File: src/rtl/plm_dp_port_arbiter.sv
// ---------------------------------------------------------------------------
// PlmDpPortArbiter: front-end for a true-dual-port PLM bank.
//
// Purpose
//   Shares the two physical ports of a dual-port memory bank between NREQ
//   accelerator channels. Arbitration is round-robin. A second grant in the
//   same cycle is refused when it would touch the port-0 address with a write
//   involved. Read data is steered back to the issuing channel by a tag
//   pipeline whose depth matches the bank read latency.
//
// Ports
//   CLK, RST              clock (rising edge), asynchronous active-high reset
//   req_valid/req_ready   per-channel request handshake (accept = valid & ready)
//   req_we                per-channel write (1) / read (0)
//   req_addr, req_data    per-channel address / write data, packed by channel
//   rsp_valid, rsp_data   per-channel read response, packed by channel
//   A0/A1, D0/D1          bank port address / write data
//   CE0/CE1, WE0/WE1      bank port enable / write enable
//   WEM0/WEM1             bank write mask (all ones on a write)
//   Q0/Q1                 bank port read data
// ---------------------------------------------------------------------------
module plm_dp_port_arbiter #(
    parameter int NREQ   = 4,
    parameter int ADDR_W = 12,
    parameter int DATA_W = 4,
    parameter int RD_LAT = 1
) (
    input  logic                     CLK,
    input  logic                     RST,
    input  logic [NREQ-1:0]          req_valid,
    output logic [NREQ-1:0]          req_ready,
    input  logic [NREQ-1:0]          req_we,
    input  logic [NREQ*ADDR_W-1:0]   req_addr,
    input  logic [NREQ*DATA_W-1:0]   req_data,
    output logic [NREQ-1:0]          rsp_valid,
    output logic [NREQ*DATA_W-1:0]   rsp_data,
    output logic [ADDR_W-1:0]        A0,
    output logic [ADDR_W-1:0]        A1,
    output logic [DATA_W-1:0]        D0,
    output logic [DATA_W-1:0]        D1,
    output logic                     CE0,
    output logic                     CE1,
    output logic                     WE0,
    output logic                     WE1,
    output logic [DATA_W-1:0]        WEM0,
    output logic [DATA_W-1:0]        WEM1,
    input  logic [DATA_W-1:0]        Q0,
    input  logic [DATA_W-1:0]        Q1
);

    localparam int PTR_W = (NREQ > 1) ? $clog2(NREQ) : 1;

    // Round-robin start point for the scan.
    logic [PTR_W-1:0]  ptr_q;
    logic [PTR_W-1:0]  ptr_d;

    // Current-cycle grant decisions for port 0 and port 1.
    logic              g0_valid;
    logic [PTR_W-1:0]  g0_idx;
    logic              g0_we;
    logic [ADDR_W-1:0] g0_addr;
    logic              g1_valid;
    logic [PTR_W-1:0]  g1_idx;
    logic              g1_we;

    // Read tags in flight, one lane per bank port (lane index = port).
    logic              tag_v  [2][RD_LAT];
    logic [PTR_W-1:0]  tag_ch [2][RD_LAT];

    // Scan channels starting at ptr. The first valid channel takes port 0.
    // Later channels are tried for port 1 and skipped (not stopped at) when
    // they hit the port-0 address with a write on either side. Two reads of
    // the same address are harmless and both go through.
    always_comb begin
        logic [PTR_W-1:0] cand;
        logic             cand_conflict;
        g0_valid      = 1'b0;
        g0_idx        = '0;
        g0_we         = 1'b0;
        g0_addr       = '0;
        g1_valid      = 1'b0;
        g1_idx        = '0;
        g1_we         = 1'b0;
        cand          = '0;
        cand_conflict = 1'b0;
        for (int k = 0; k < NREQ; k++) begin
            cand = PTR_W'((int'(ptr_q) + k) % NREQ);
            if (req_valid[cand]) begin
                if (!g0_valid) begin
                    g0_valid = 1'b1;
                    g0_idx   = cand;
                    g0_we    = req_we[cand];
                    g0_addr  = req_addr[cand*ADDR_W +: ADDR_W];
                end else if (!g1_valid) begin
                    cand_conflict = (req_addr[cand*ADDR_W +: ADDR_W] == g0_addr)
                                    && (g0_we || req_we[cand]);
                    if (!cand_conflict) begin
                        g1_valid = 1'b1;
                        g1_idx   = cand;
                        g1_we    = req_we[cand];
                    end
                end
            end
        end
    end

    // Handshake back to the channels and the next scan start point, which is
    // just past the last channel granted this cycle.
    always_comb begin
        req_ready = '0;
        ptr_d     = ptr_q;
        if (g0_valid) begin
            req_ready[g0_idx] = 1'b1;
            ptr_d = PTR_W'((int'(g0_idx) + 1) % NREQ);
        end
        if (g1_valid) begin
            req_ready[g1_idx] = 1'b1;
            ptr_d = PTR_W'((int'(g1_idx) + 1) % NREQ);
        end
    end

    // Bank port drive. Everything is forced to zero on an idle port so the
    // bank sees clean, quiet inputs.
    always_comb begin
        CE0  = g0_valid;
        WE0  = g0_valid & g0_we;
        A0   = g0_valid ? g0_addr : '0;
        D0   = g0_valid ? req_data[g0_idx*DATA_W +: DATA_W] : '0;
        WEM0 = {DATA_W{WE0}};
        CE1  = g1_valid;
        WE1  = g1_valid & g1_we;
        A1   = g1_valid ? req_addr[g1_idx*ADDR_W +: ADDR_W] : '0;
        D1   = g1_valid ? req_data[g1_idx*DATA_W +: DATA_W] : '0;
        WEM1 = {DATA_W{WE1}};
    end

    // Round-robin pointer register.
    always_ff @(posedge CLK or posedge RST) begin
        if (RST) begin
            ptr_q <= '0;
        end else begin
            ptr_q <= ptr_d;
        end
    end

    // Tag shift pipeline. Stage 0 captures this cycle's read grants and the
    // last stage lines up with Q of the same port. Reset drops any reads in
    // flight so they never produce a response.
    always_ff @(posedge CLK or posedge RST) begin
        if (RST) begin
            for (int p = 0; p < 2; p++) begin
                for (int s = 0; s < RD_LAT; s++) begin
                    tag_v[p][s]  <= 1'b0;
                    tag_ch[p][s] <= '0;
                end
            end
        end else begin
            tag_v[0][0]  <= g0_valid & ~g0_we;
            tag_ch[0][0] <= g0_idx;
            tag_v[1][0]  <= g1_valid & ~g1_we;
            tag_ch[1][0] <= g1_idx;
            for (int p = 0; p < 2; p++) begin
                for (int s = 1; s < RD_LAT; s++) begin
                    tag_v[p][s]  <= tag_v[p][s-1];
                    tag_ch[p][s] <= tag_ch[p][s-1];
                end
            end
        end
    end

    // Steer bank read data to the channel named by the tag. A channel gets
    // at most one grant per cycle, so the two lanes never collide here.
    always_comb begin
        rsp_valid = '0;
        rsp_data  = '0;
        if (tag_v[0][RD_LAT-1]) begin
            rsp_valid[tag_ch[0][RD_LAT-1]]                 = 1'b1;
            rsp_data[tag_ch[0][RD_LAT-1]*DATA_W +: DATA_W] = Q0;
        end
        if (tag_v[1][RD_LAT-1]) begin
            rsp_valid[tag_ch[1][RD_LAT-1]]                 = 1'b1;
            rsp_data[tag_ch[1][RD_LAT-1]*DATA_W +: DATA_W] = Q1;
        end
    end

endmodule

File: config.mk
export PLATFORM = asap7
export DESIGN_NAME = plm_dp_port_arbiter
export DESIGN_NICKNAME = d
export VERILOG_FILES = /design/src/rtl/plm_dp_port_arbiter.sv
export SDC_FILE = /design/constraint.sdc
export NUM_CORES = 1
export LEC_CHECK = 0
export ABC_AREA = 1
export BUFFER_PORTS_ARGS = -buffer_cell BUFx2_ASAP7_75t_R
export CORE_ASPECT_RATIO = 0.7
export CORE_MARGIN = 1.2
export CORE_UTILIZATION = 43
export CORNER = BC
export DETAILED_ROUTE_END_ITERATION = 8
export PLACE_DENSITY = 0.67
export SLEW_MARGIN = 0
export SYNTH_ARGS = -nofsm -noshare
export SYNTH_HDL_FRONTEND = slang
export SYNTH_SLANG_ARGS = --single-unit
File: constraint.sdc
# times in ps, capacitances in fF
create_clock -name CLK -period 575 [get_ports CLK]
set_input_delay 57.5 -clock CLK [delete_from_list [all_inputs] [get_ports CLK]]
set_output_delay 57.5 -clock CLK [all_outputs]
set_load 5 [all_outputs]
File: asap7_excerpts/config.mk
# From asap7/config.mk (excerpt)
# A value set with ?= is a default, which the design's own settings replace.
export DONT_USE_CELLS          = *x1p*_ASAP7* *xp*_ASAP7*
export DONT_USE_CELLS          += SDF* ICG*
export PLACE_DENSITY ?= 0.60
export MIN_ROUTING_LAYER       ?= M2
export MIN_CLK_ROUTING_LAYER   ?= M4
export MAX_ROUTING_LAYER       ?= M7
File: asap7_excerpts/tech.lef
# From asap7/lef/asap7_tech_1x_201209.lef (excerpt)
LAYER M2
  TYPE ROUTING ;
  DIRECTION HORIZONTAL ;
  WIDTH 0.018 ;
  PITCH 0.045 0.036 ;
END M2
LAYER M3
  TYPE ROUTING ;
  DIRECTION VERTICAL ;
  PITCH 0.036 ;
  WIDTH 0.018 ;
END M3
LAYER M4
  TYPE ROUTING ;
  DIRECTION HORIZONTAL ;
  PITCH 0.048 ;
  WIDTH 0.024 ;
END M4
LAYER M5
  TYPE ROUTING ;
  DIRECTION VERTICAL ;
  PITCH 0.048 ;
  WIDTH 0.024 ;
END M5
LAYER M6
  TYPE ROUTING ;
  DIRECTION HORIZONTAL ;
  PITCH 0.064 ;
  WIDTH 0.032 ;
END M6
LAYER M7
  TYPE ROUTING ;
  DIRECTION VERTICAL ;
  PITCH 0.064 ;
  WIDTH 0.032 ;
  TYPE ROUTING ;
  DIRECTION VERTICAL ;
END M7
# From asap7/lef/asap7sc7p5t_28_R_1x_220121a.lef (excerpt)
SITE asap7sc7p5t
  CLASS CORE ;
  SIZE 0.054 BY 0.270 ;
END asap7sc7p5t
File: asap7_excerpts/setRC.tcl
# From asap7/setRC.tcl (excerpt)
# kohm/um and fF/um, for estimates until the routed wires are extracted.
set_layer_rc -layer M2 -resistance 4.62311E-02 -capacitance 1.84542E-01
set_layer_rc -layer M3 -resistance 3.63251E-02 -capacitance 1.53955E-01
set_layer_rc -layer M4 -resistance 2.03083E-02 -capacitance 1.89434E-01
set_layer_rc -layer M5 -resistance 1.93005E-02 -capacitance 1.71593E-01
set_layer_rc -layer M6 -resistance 1.18619E-02 -capacitance 1.76146E-01
set_layer_rc -layer M7 -resistance 1.25311E-02 -capacitance 1.47030E-01
set_wire_rc -signal -resistance 3.23151E-02 -capacitance 1.73323E-01
set_wire_rc -clock -resistance 5.13971E-02 -capacitance 1.44549E-01
File: asap7_excerpts/cells.lib
/* Excerpt of the cell library that the flow read, with its values unchanged. Cells: for some kinds
   of gate, the type with the most total area after synthesis of the first run. Some cells of the
   worst setup path after layout of the first run are included. Some of that path's arcs have their
   delay table, with only the index points near the path's slews and loads. Units and nominal
   conditions, the same in each file, are given once. Other cells, attributes and tables are
   omitted. */
/* asap7/lib/NLDM/asap7sc7p5t_AO_RVT_FF_nldm_211120.lib.gz */
library (asap7sc7p5t_AO_RVT_FF_nldm_211120) {
  delay_model : table_lookup;
  capacitive_load_unit (1,ff);
  leakage_power_unit : "1pW";
  time_unit : "1ps";
  voltage_unit : "1V";
  input_threshold_pct_fall : 50;
  input_threshold_pct_rise : 50;
  nom_temperature : 0;
  nom_voltage : 0.77;
  output_threshold_pct_fall : 50;
  output_threshold_pct_rise : 50;
  slew_lower_threshold_pct_fall : 10;
  slew_lower_threshold_pct_rise : 10;
  slew_upper_threshold_pct_fall : 90;
  slew_upper_threshold_pct_rise : 90;
  operating_conditions (PVT_0P77V_0C) {
    process : 1;
    temperature : 0;
    voltage : 0.77;
  }
  lu_table_template (delay_template_7x7_x1) {
    variable_1 : input_net_transition;
    variable_2 : total_output_net_capacitance;
  }
  cell (AOI21x1_ASAP7_75t_R) {
    area : 0.11664;
    leakage_power () {
      value : 80.7926;
    }
    pin (Y) {
      direction : output;
      function : "(!A1 * !B) + (!A2 * !B)";
      max_capacitance : 23.04;
      timing () {
        related_pin : "A1";
        timing_sense : negative_unate;
        timing_type : combinational;
        cell_rise (delay_template_7x7_x1) {
          index_1 ("10, 20, 40, 80");
          index_2 ("0.36, 0.72, 1.44, 2.88, 5.76");
          values ( \
            "6.90835, 8.06032, 10.0689, 13.8955, 21.3279", \
            "8.19471, 9.52115, 11.8893, 16.1288, 23.6446", \
            "10.0914, 11.7436, 14.5985, 19.5889, 28.0893", \
            "12.8026, 14.9031, 18.5292, 24.7752, 35.0048" \
          );
        }
      }
    }
    pin (A1) {
      direction : input;
      capacitance : 1.23979;
    }
    pin (A2) {
      direction : input;
      capacitance : 1.08977;
    }
    pin (B) {
      direction : input;
      capacitance : 1.24162;
    }
  }
}
/* asap7/lib/NLDM/asap7sc7p5t_INVBUF_RVT_FF_nldm_220122.lib.gz */
library (asap7sc7p5t_INVBUF_RVT_FF_nldm_211120) {
  lu_table_template (delay_template_7x7_x1) {
    variable_1 : input_net_transition;
    variable_2 : total_output_net_capacitance;
  }
  cell (BUFx2_ASAP7_75t_R) {
    area : 0.0729;
    pin (Y) {
      direction : output;
      function : "A";
      max_capacitance : 92.16;
      timing () {
        related_pin : "A";
        timing_sense : positive_unate;
        timing_type : combinational;
        cell_rise (delay_template_7x7_x1) {
          index_1 ("20, 40");
          index_2 ("1.44, 2.88, 5.76");
          values ( \
            "17.1077, 19.4002, 23.4934", \
            "20.8177, 23.184, 27.2907" \
          );
        }
      }
    }
    pin (A) {
      direction : input;
      capacitance : 0.577042;
    }
  }
}
/* asap7/lib/NLDM/asap7sc7p5t_OA_RVT_FF_nldm_211120.lib.gz */
library (asap7sc7p5t_OA_RVT_FF_nldm_211120) {
  cell (OAI21x1_ASAP7_75t_R) {
    area : 0.11664;
    leakage_power () {
      value : 91.5746;
    }
    pin (Y) {
      direction : output;
      function : "(!A1 * !A2) + (!B)";
      max_capacitance : 46.08;
    }
    pin (A1) {
      direction : input;
      capacitance : 1.23921;
    }
    pin (A2) {
      direction : input;
      capacitance : 1.07892;
    }
    pin (B) {
      direction : input;
      capacitance : 1.37889;
    }
  }
}
/* asap7/lib/NLDM/asap7sc7p5t_SIMPLE_RVT_FF_nldm_211120.lib.gz */
library (asap7sc7p5t_SIMPLE_RVT_FF_nldm_250407) {
  lu_table_template (delay_template_7x7) {
    variable_1 : input_net_transition;
    variable_2 : total_output_net_capacitance;
  }
  cell (NAND2x1_ASAP7_75t_R) {
    area : 0.08748;
    cell_leakage_power : 73.0228;
    leakage_power () {
      value : 73.0228;
    }
    pin (Y) {
      direction : output;
      function : "(!A) + (!B)";
      max_capacitance : 46.08;
      timing () {
        related_pin : "A";
        timing_sense : negative_unate;
        timing_type : combinational;
        cell_rise (delay_template_7x7) {
          index_1 ("80, 160");
          index_2 ("0.72, 1.44, 2.88");
          values ( \
            "22.6271, 26.6672, 33.6571", \
            "31.9254, 37.2873, 46.4897" \
          );
        }
      }
    }
    pin (A) {
      direction : input;
      capacitance : 1.07898;
    }
    pin (B) {
      direction : input;
      capacitance : 1.08055;
    }
  }
  cell (NOR2x1_ASAP7_75t_R) {
    area : 0.08748;
    cell_leakage_power : 45.8729;
    leakage_power () {
      value : 45.8729;
    }
    pin (Y) {
      direction : output;
      function : "(!A * !B)";
      max_capacitance : 46.08;
      timing () {
        related_pin : "B";
        timing_sense : negative_unate;
        timing_type : combinational;
        cell_fall (delay_template_7x7) {
          index_1 ("10, 20");
          index_2 ("0.72, 1.44, 2.88");
          values ( \
            "7.09374, 9.07232, 12.5792", \
            "8.81029, 11.4265, 15.6103" \
          );
        }
      }
    }
    pin (A) {
      direction : input;
      capacitance : 1.08944;
    }
    pin (B) {
      direction : input;
      capacitance : 1.10419;
    }
  }
  cell (XOR2x2_ASAP7_75t_R) {
    area : 0.16038;
    pin (Y) {
      direction : output;
      function : "(A * !B) + (!A * B)";
      max_capacitance : 92.16;
      timing () {
        related_pin : "A";
        timing_sense : non_unate;
        timing_type : combinational;
        cell_rise (delay_template_7x7) {
          index_1 ("10, 20, 40");
          index_2 ("1.44, 2.88");
          values ( \
            "24.9618, 27.5928", \
            "27.5547, 30.1879", \
            "31.3886, 34.001" \
          );
        }
      }
    }
    pin (A) {
      direction : input;
      capacitance : 0.995826;
    }
    pin (B) {
      direction : input;
      capacitance : 1.08174;
    }
  }
}
/* asap7/lib/NLDM/asap7sc7p5t_SEQ_RVT_FF_nldm_220123.lib */
library (asap7sc7p5t_SEQ_RVT_FF_nldm_220123) {
  lu_table_template (delay_template_7x7) {
    variable_1 : input_net_transition;
    variable_2 : total_output_net_capacitance;
  }
  cell (DFFASRHQNx1_ASAP7_75t_R) {
    area : 0.37908;
    pin (QN) {
      direction : output;
      function : "IQN";
      max_capacitance : 46.08;
      timing () {
        related_pin : "CLK";
        timing_sense : non_unate;
        timing_type : rising_edge;
        cell_fall (delay_template_7x7) {
          index_1 ("5, 10, 20");
          index_2 ("0.72, 1.44");
          values ( \
            "36.5224, 40.4407", \
            "38.0546, 41.9779", \
            "40.8568, 44.7739" \
          );
        }
      }
    }
    pin (CLK) {
      direction : input;
      capacitance : 0.503152;
    }
    pin (D) {
      direction : input;
      capacitance : 0.623429;
    }
    pin (RESETN) {
      direction : input;
      capacitance : 0.802909;
    }
    pin (SETN) {
      direction : input;
      capacitance : 1.16446;
    }
    ff (IQN,IQNN) {
      clear : "!SETN";
      clocked_on : "CLK";
      next_state : "!D";
      preset : "!RESETN";
    }
  }
}
# The excerpt's cells in the synthesized netlist of the first run
synth_cells_by_type:
  columns: ["cell_type", "n", "total_area_um2"]
  rows:
  - ["NAND2x1", 176, 15.396]
  - ["OAI21x1", 86, 10.031]
  - ["NOR2x1", 112, 9.798]
  - ["AOI21x1", 59, 6.882]
  - ["XOR2x2", 29, 4.651]
  - ["DFFASRHQNx1", 8, 3.033]
  - ["BUFx2", 35, 2.552]
  - ["types not in the excerpt (28)", 364, 32.411]
  - ["total", 869, 84.754]

# Slew, load and delay along the final worst setup path of the first run
# With extracted wires. A load is pins plus wire; the timer also models wire resistance, so a delay can differ from the table's value at that load.
layout_launch:
  path_kind: "register to output"
  launch_clock_arrival_ps: 33.8
layout_path_arcs:
  columns: ["cell_type", "pins", "edge_in_out", "input_wire_delay_ps", "input_slew_ps", "load_fF", "arc_delay_ps"]
  rows:
  - ["DFFASRHQNx1", "CLK -> QN", "rise -> fall", 0.0, 8.8, 1.35, 41.1]
  - ["BUFx6f", "A -> Y", "fall -> fall", 0.1, 18.4, 9.02, 18.5]
  - ["BUFx24", "A -> Y", "fall -> fall", 1.5, 13.1, 75.55, 21.6]
  - ["NAND2x1", "A -> Y", "fall -> rise", 50.1, 158.5, 1.40, 36.8]
  - ["OAI21x1", "B -> Y", "rise -> fall", 0.1, 38.0, 2.55, 17.8]
  - ["NAND2x1", "B -> Y", "fall -> rise", 0.3, 33.9, 1.17, 14.4]
  - ["NAND2x1", "A -> Y", "rise -> fall", 0.1, 22.6, 1.17, 9.0]
  - ["NAND2x1", "B -> Y", "fall -> rise", 0.1, 10.1, 2.50, 12.8]
  - ["XOR2x2", "A -> Y", "rise -> rise", 0.2, 27.8, 1.15, 28.5]
  - ["NOR2x1", "A -> Y", "rise -> fall", 0.1, 8.2, 1.56, 9.9]
  - ["NAND2x1", "B -> Y", "fall -> rise", 0.3, 12.4, 1.32, 10.2]
  - ["NOR2x1", "B -> Y", "rise -> fall", 0.1, 13.3, 2.18, 11.7]
  - ["AOI21x1", "A2 -> Y", "fall -> rise", 0.2, 16.8, 4.00, 18.6]
  - ["NAND2x1", "B -> Y", "rise -> fall", 0.7, 36.4, 4.95, 22.0]
  - ["AOI21x1", "A1 -> Y", "fall -> rise", 0.5, 32.0, 3.63, 20.3]
  - ["NOR3x1", "B -> Y", "rise -> fall", 0.2, 33.4, 2.92, 21.7]
  - ["NOR2x1", "A -> Y", "fall -> rise", 0.5, 25.0, 2.15, 14.8]
  - ["BUFx3", "A -> Y", "rise -> rise", 0.1, 19.2, 29.22, 34.4]
  - ["OAI21x1", "B -> Y", "rise -> fall", 14.8, 80.4, 1.44, 18.5]
  - ["AOI21x1", "A1 -> Y", "fall -> rise", 0.2, 23.2, 0.66, 9.6]
  - ["BUFx2", "A -> Y", "rise -> rise", 0.1, 20.0, 5.21, 22.5]
layout_path_end:
  arrival_ps: 518.8
  required_ps: 517.5
  setup_slack_ps: -1.3

==> impl_metrics.ini, run 1 <==
[logic_synthesis]
yosysTopAreaCellShare = 0.182
synth_cell_types = 35
synth-seq-cells = 8
yosysMostFrequentCell = NAND2x1
synth_area_leaders = NAND2x1 (18%), OAI21x1 (12%), NOR2x1 (12%)
synth_cells = 869
syn_area_sq_um = 84.8
synthFlopType = DFFASRHQNx1
avgSynthCellArea_sq_um = 0.0975
ys_top_cells_by_count = NAND2x1 (176), INVx1 (125), NOR2x1 (112)
async_flop_share = 1.00
yosysSeqAreaShare = 0.0358
synth.largest_area_cell = NAND2x1
ys_warn_count = 1

[global_route]
grt_max_degree = 72
gr-total-overflow = 0
grt_pass1_vias = 6729
grtUsageTotal = 0.0917
grt_pass1_wl_um = 3280

[worst_setup_path]
cp-start-kind = register
arrival_ps = 519
setup.worst_path.class = reg2out
reg2reg_slack_ps = 104
critPathCaptureType = output pin
crit_required_ps = 518
crit_path_max_fanout = 71

[timing]
rsz0062_at_grt = false
maxSlewHeadroom = 0.498
setup_viol = 5
fmax_mhz = 1740
drv_slew = 0
fin_skew_ps = 0.337
layout_setup_ws_ps = -1.31
min_period_over_period = 1.00
max_slew.worst_pin.slew_ps = 160
final_hold_viol_count = 0
min_period_ps = 576

[run_status]
violations = setup timing
status = finished with violations

[place]
postPlaceCellArea_sq_um = 95.1
pre_cts_ws_ps = 15.2
place_congestion = 0.584
dp_hpwl_um = 1800
dp_cells = 1067
port_buffers = 149

[layout]
syn2layout_area_growth_pct = 13.7
antennaDiodeCount = 0
instances_no_fill = 1079
utilization = 0.509
postLayoutCellArea_sq_um = 96.4
drive_above_1_share = 0.294
fin_nets = 1079

[detailed_routing]
firstDrtPassIters = 4
vias_per_cell = 6.89
wl_per_cell_um = 1.94
routed_wl_um = 2100
detail-route-antenna-nets = 0
drc = 0
vias = 7435
drt_iter0_drc = 128

[die]
die_area_sq_um = 271
die_w_um = 19.2
coreArea_sq_um = 189
rows = 42
die_h_um = 14.1
start_util = 0.448
io_pins = 150

[cts]
cts_max_level = 1
cts_tree = done
clock_sinks = 8
numCtsBuffers = 3
clk_path_buf_depth = 2
holdBufCountCts = 0
clk_pin_slew_ps = 9
cts-root-buf = BUFx4
clk_latency_ps = 34

[flow_run]
cap_violations = 0

[hold_path]
hold_class = in2async
## final cells by class
class | count | area [sq um]
fill | 1112 | 92.8
multi-input combinational | 670 | 70.6
timing repair buffer | 171 | 13.5
inverter | 135 | 6.11
sequential | 8 | 3.03
tap | 84 | 2.45
tie | 8 | 0.350
clock buffer | 3 | 0.306
## critical path: stages (launching register included)
cell and delay, ps:
DFFASRHQNx1 41, BUFx6f 18, BUFx24 22, NAND2x1 37
OAI21x1 18, NAND2x1 14, NAND2x1 9, NAND2x1 13
XOR2x2 29, NOR2x1 10, NAND2x1 10, NOR2x1 12
AOI21x1 19, NAND2x1 22, AOI21x1 20, NOR3x1 22
NOR2x1 15, BUFx3 34, OAI21x1 19, AOI21x1 10
BUFx2 22
## layer usage
layer	routed length, um	part of all wire	track usage
M5	98	0.047	0.0238
M4	221	0.11	0.0203
M3	950	0.45	0.178
M7	0	0	0
M2	826	0.39	0.222
M6	0	0	0
## sequential cells by signal, summed over array words and instances, names as in the netlist
register  cells
ptr_q         2
tag_v         2
tag_ch        4
## timing repair
item	in CTS	in global routing
endpoints found under the setup margin	20	20
gates cloned	0	0
pin swaps	0	1
setup buffers	0	9
resized for setup	2	0
## cells in the final DEF (no fill, tap or decap), types with 14 or more instances in the layout
cell type	instances
NOR2x1	112
NAND2x1	176
BUFx3	14
AOI21x1	59
OAI21x1	86
AO21x1	57
NOR2x2	15
AND2x2	21
INVx1	125
OA21x2	20
NAND3x1	25
AO32x1	17
BUFx2	149
XOR2x2	30
## stage by stage
stage                     TNS [ps]  hold slack [ps]
final                        -4.64             32.0
after global routing             0             32.7
after CTS                        0             32.3
after detailed placement         0             66.7
after global placement           0             67.2
after floorplan                  0             54.8
## path summary, 6_finish.rpt
kind / from / end / cells after the start
min in group CLK: ptr_q[0] / ptr_q[0] / 3
worst max-delay path: ptr_q[0] / A1[9] / 20
max in group asynchronous: RST / tag_ch[2] / 2
worst min-delay path: RST / tag_ch[0] / 2
worst max register to register: ptr_q[0] / ptr_q[1] / 20
worst min register to register: ptr_q[0] / ptr_q[0] / 3
## cells by family (layout without fill, tap and decap cells)
logic type | Yosys count | after routing | synth area share
xor+xnor | 39 | 39 | 0.0743
buf+inv | 190 | 309 | 0.131
other cells | 1 | 8 | 0.000516
simple gates | 378 | 378 | 0.430
compound gates | 253 | 253 | 0.329
flops | 8 | 8 | 0.0358
Power of run 1 is not shown: default switching activity piles up to over one toggle a cycle in this logic, so the estimate is an artifact.
==> run 2, diff against run 1 <==
--- a/config.mk
+++ b/config.mk
@@ -13,6 +13,7 @@
 export CORNER = BC
 export DETAILED_ROUTE_END_ITERATION = 8
 export PLACE_DENSITY = 0.67
+export REMOVE_ABC_BUFFERS = 1
 export SLEW_MARGIN = 0
 export SYNTH_ARGS = -nofsm -noshare
 export SYNTH_HDL_FRONTEND = slang
==> impl_metrics.ini, run 2 (synthesis results as in run 1) <==
[run_status]
status = completed

[layout]
max_flop_register = tag_ch
postLayoutCellArea_sq_um = 96.7
largest_register_ffs = 4
antennaDiodeCount = 0
reg_top3 = tag_ch (4), ptr_q (2), tag_v (2)
drive_above_1_share = 0.300
syn2layout_area_growth_pct = 14.1
final_cell_mix = NAND2x1 (176), BUFx2 (149), INVx1 (125), NOR2x1 (112), OAI21x1 (86)
instances_no_fill = 1087
layout_commonest_cell = NAND2x1
fin_nets = 1087

[worst_setup_path]
crit_end = A1[8]
cp-startpoint = ptr_q[0]
critPathCaptureType = output pin
cp-start-kind = register
setup.worst_path.class = reg2out
reg2reg_slack_ps = 117
reg2reg_depth = 20
r2r-end = ptr_q[1]
rr_startpoint = ptr_q[0]
crit_required_ps = 518
arrival_ps = 504
crit_path_max_fanout = 30

[global_route]
grt_max_degree = 31
gr-total-overflow = 0
grtUsageTotal = 0.0952
grt_pass1_vias = 6774
grt_pass1_wl_um = 3370

[die]
coreArea_sq_um = 189
die_area_sq_um = 271
start_util = 0.448
rows = 42
die_w_um = 19.2
die_h_um = 14.1
io_pins = 150

[detailed_routing]
wl_m4_um = 218
drc = 0
routed_wl_um = 2160
wl_m3_um = 918
vias = 7513
m2_length_um = 954
firstDrtPassIters = 3
wl_per_cell_um = 1.99
detail-route-antenna-nets = 0
vias_per_cell = 6.91
drt_iter0_drc = 123

[timing]
min_period_ps = 562
max_slew.worst_pin.slew_ps = 91.2
final_hold_viol_count = 0
drv_slew = 0
maxSlewHeadroom = 0.715
setup_viol = 0
rsz0062_at_grt = false
fin_skew_ps = 1.09
min_period_over_period = 0.977
fmax_mhz = 1780

[cts]
holdBufCountCts = 0
cts_tree = done
cts-root-buf = BUFx4
clk_path_buf_depth = 2
clk_pin_slew_ps = 10
clock_sinks = 8
cts_max_level = 1
clk_latency_ps = 34
numCtsBuffers = 3

[hold_path]
hold_class = in2async

[flow_run]
cap_violations = 0

[place]
dp_cells = 1073
postPlaceCellArea_sq_um = 95.2
place_congestion = 0.582
port_buffers = 149
dp_hpwl_um = 1740
==> run 2: worst min path at each step <==
stage               from       end  slack, ps  cells after the start
floorplan            RST  ptr_q[0]         55                      1
global placement     RST  tag_v[0]         67                      2
detailed placement   RST  tag_v[0]         67                      2
CTS                  RST  tag_v[0]         32                      2
global route         RST  tag_v[1]         33                      2
finish               RST  tag_v[0]         32                      2
==> run 2: final cells by class <==
cell class                 instances  area (sq um)
sequential                         8          3.03
tap                               84          2.45
tie                                8         0.350
fill                            1112          92.6
multi-input combinational        670          70.6
clock buffer                       3         0.306
inverter                         135          6.14
timing repair buffer             179          13.8
==> run 2: worst max-delay path: stages, from the launching register on <==
cell,delay [ps]
DFFASRHQNx1,54
BUFx3,27
BUFx6f,17
BUFx6f,26
NAND2x1,20
OAI21x1,14
NAND2x1,12
NAND2x1,10
NAND2x1,14
XNOR2x2,30
NAND3x1,10
NOR2x1,15
AOI21x1,18
NAND2x1,22
AOI21x1,21
NOR3x1,21
NOR2x1,16
BUFx4,42
OAI21x1,17
AOI21x1,9
BUFx2,22
==> run 2: what timing repair did <==
action,CTS,global route
pin swaps,0,1
gates resized for setup,1,4
endpoints found under the setup margin,20,20
setup buffers,1,10
==> run 2: metrics by stage <==
stage / util / TNS, ps / hold slack (ps) / setup WS, ps
finish: 0.511 / 0 / 32.0 / 13.0
global placement: 0.503 / 0 / 66.8 / 15.5
CTS: 0.505 / 0 / 32.3 / 2.89
global route: 0.511 / 0 / 33.4 / 0.670
detailed placement: 0.503 / 0 / 66.9 / 6.93
floorplan: - / -17357 / 54.8 / -445
==> run 2: layer usage <==
metal  GRT usage  vias to the layer above  part of all wire
M7             0                        -                 0
M6             0                        0                 0
M5        0.0162                        0             0.031
M4        0.0186                       64              0.10
M3         0.175                      431              0.43
M2         0.251                     4000              0.44
M1             -                     3018                 -
Power of run 2 is left out for the same reason.
==> run 3, diff against run 2 <==
--- a/config.mk
+++ b/config.mk
@@ -9,12 +9,11 @@
 export BUFFER_PORTS_ARGS = -buffer_cell BUFx2_ASAP7_75t_R
 export CORE_ASPECT_RATIO = 0.7
 export CORE_MARGIN = 1.2
-export CORE_UTILIZATION = 43
+export CORE_UTILIZATION = 51
 export CORNER = BC
 export DETAILED_ROUTE_END_ITERATION = 8
-export PLACE_DENSITY = 0.67
+export PLACE_DENSITY = 0.77
 export REMOVE_ABC_BUFFERS = 1
-export SLEW_MARGIN = 0
 export SYNTH_ARGS = -nofsm -noshare
 export SYNTH_HDL_FRONTEND = slang
 export SYNTH_SLANG_ARGS = --single-unit
==> impl_metrics.ini, run 3 (synthesis results as in run 1) <==
[layout]
largest_register_ffs = 4
drive_above_1_share = 0.293
layout_commonest_cell = NAND2x1
instances_no_fill = 1073
max_flop_register = tag_ch
final_cell_mix = NAND2x1 (176), BUFx2 (149), INVx1 (125), NOR2x1 (112), OAI21x1 (86)
reg_top3 = tag_ch (4), ptr_q (2), tag_v (2)
antennaDiodeCount = 0
syn2layout_area_growth_pct = 13.2
utilization = 0.594
fin_nets = 1079

[global_route]
grt_pass1_vias = 6704
grt_max_degree = 50
gr-total-overflow = 0
grtUsageTotal = 0.104
grt_pass1_wl_um = 3300

[die]
io_pins = 150
die_w_um = 17.8
rows = 39
coreArea_sq_um = 161
die_h_um = 13.2
start_util = 0.525
die_area_sq_um = 235

[cts]
clk_pin_slew_ps = 10
clk_latency_ps = 34
cts_max_level = 1
clk_path_buf_depth = 2
cts-root-buf = BUFx4
numCtsBuffers = 3
cts_tree = done
clock_sinks = 8
holdBufCountCts = 0

[worst_setup_path]
path_cells = BUFx10, NAND2x1, AOI21x1, NOR2x2, INVx4, NOR2x2, BUFx6f, NAND3x1, INVx1, OAI21x1, NAND2x1, NAND2x1, NOR2x1, NAND2x1, OAI21x1, NOR2x1, AOI21x1, NOR2x1, BUFx4f, OAI21x1, AOI21x1, BUFx2
path_common_cell = NAND2x1
cp-start-kind = register
rr_startpoint = ptr_q[0]
reg2reg_depth = 19
max_stage_delay_ps = 59
critPathCaptureType = output pin
r2r-end = ptr_q[1]
crit_required_ps = 518
arrival_ps = 506
reg2reg_slack_ps = 112
setup.worst_path.class = reg2out
crit_slowest_cell = DFFASRHQNx1
crit_path_max_fanout = 27

[detailed_routing]
wl_per_cell_um = 1.94
detail-route-antenna-nets = 0
drc = 0
drt_iter0_drc = 79
firstDrtPassIters = 4
vias = 7507
routed_wl_um = 2080
vias_per_cell = 7.00

[timing]
drv_slew = 0
min_period_ps = 563
max_slew.worst_pin.slew_ps = 127
fin_skew_ps = 0.509
maxSlewHeadroom = 0.603
final_hold_viol_count = 0
min_period_over_period = 0.980
setup_viol = 0
fmax_mhz = 1770

[place]
dp_hpwl_um = 1700
dp_cells = 1066
place_congestion = 0.597
port_buffers = 149

[hold_path]
hold_class = in2async

[flow_run]
cap_violations = 0

[run_status]
status = completed
## run 3: final cells by class
type | instances | area [sq um]
repair buffers | 171 | 13.3
flip-flops and latches | 8 | 3.03
fillers | 974 | 65.5
tie cells | 8 | 0.350
clock buffers | 3 | 0.306
inverters | 135 | 6.14
multi-input cells | 670 | 70.6
well taps | 78 | 2.27
## run 3: timing repair
action,in CTS,in global routing
setup buffers,4,0
resized for setup,1,7
setup endpoints to repair,16,16
cloned,0,0
## run 3: worst max-delay path: cells and delay by family (launching register included)
| kind | cells | cell delay, ps |
|---|---|---|
| DFF | 1 | 59 |
| and+or+nand+nor | 10 | 160 |
| AOI/OAI and AO/OA | 6 | 79 |
| buffers and inverters | 6 | 143 |
## run 3: worst max-delay path by stage
| stage | start | endpoint | slack (ps) | depth (start not counted) |
|---|---|---|---|---|
| 4_1_cts | ptr_q[0] | A1[10] | 10 | 19 |
| 3_5_place_dp | ptr_q[0] | A1[10] | 29 | 20 |
| 2_1_floorplan | ptr_q[0] | A1[0] | -445 | 15 |
| 5_1_grt | ptr_q[0] | A1[3] | -0.07 | 22 |
| 6_report | ptr_q[0] | A1[2] | 12 | 22 |
| 3_3_place_gp | ptr_q[0] | A1[1] | 38 | 19 |
## run 3: through the flow
step	setup slack, ps	TNS (ps)	instance area [sq um]	hold slack (ps)
2_1_floorplan	-445	-17357	80.1	54.8
3_3_place_gp	38.1	0	94.9	67.1
4_1_cts	10.1	0	95.8	32.3
5_1_grt	-0.0726	-0.0726	96.0	33.3
3_5_place_dp	28.9	0	94.9	66.9
6_report	11.5	0	96.0	32.6
## run 3: per-layer routing
metal	vias up	GRT usage	wire, um
M1	3001	-	-
M2	3928	0.269	848
M3	508	0.191	906
M4	70	0.0240	259
M5	0	0.0204	70
M6	0	0	0
M7	-	0	0
Power of run 3 is left out for the same reason.
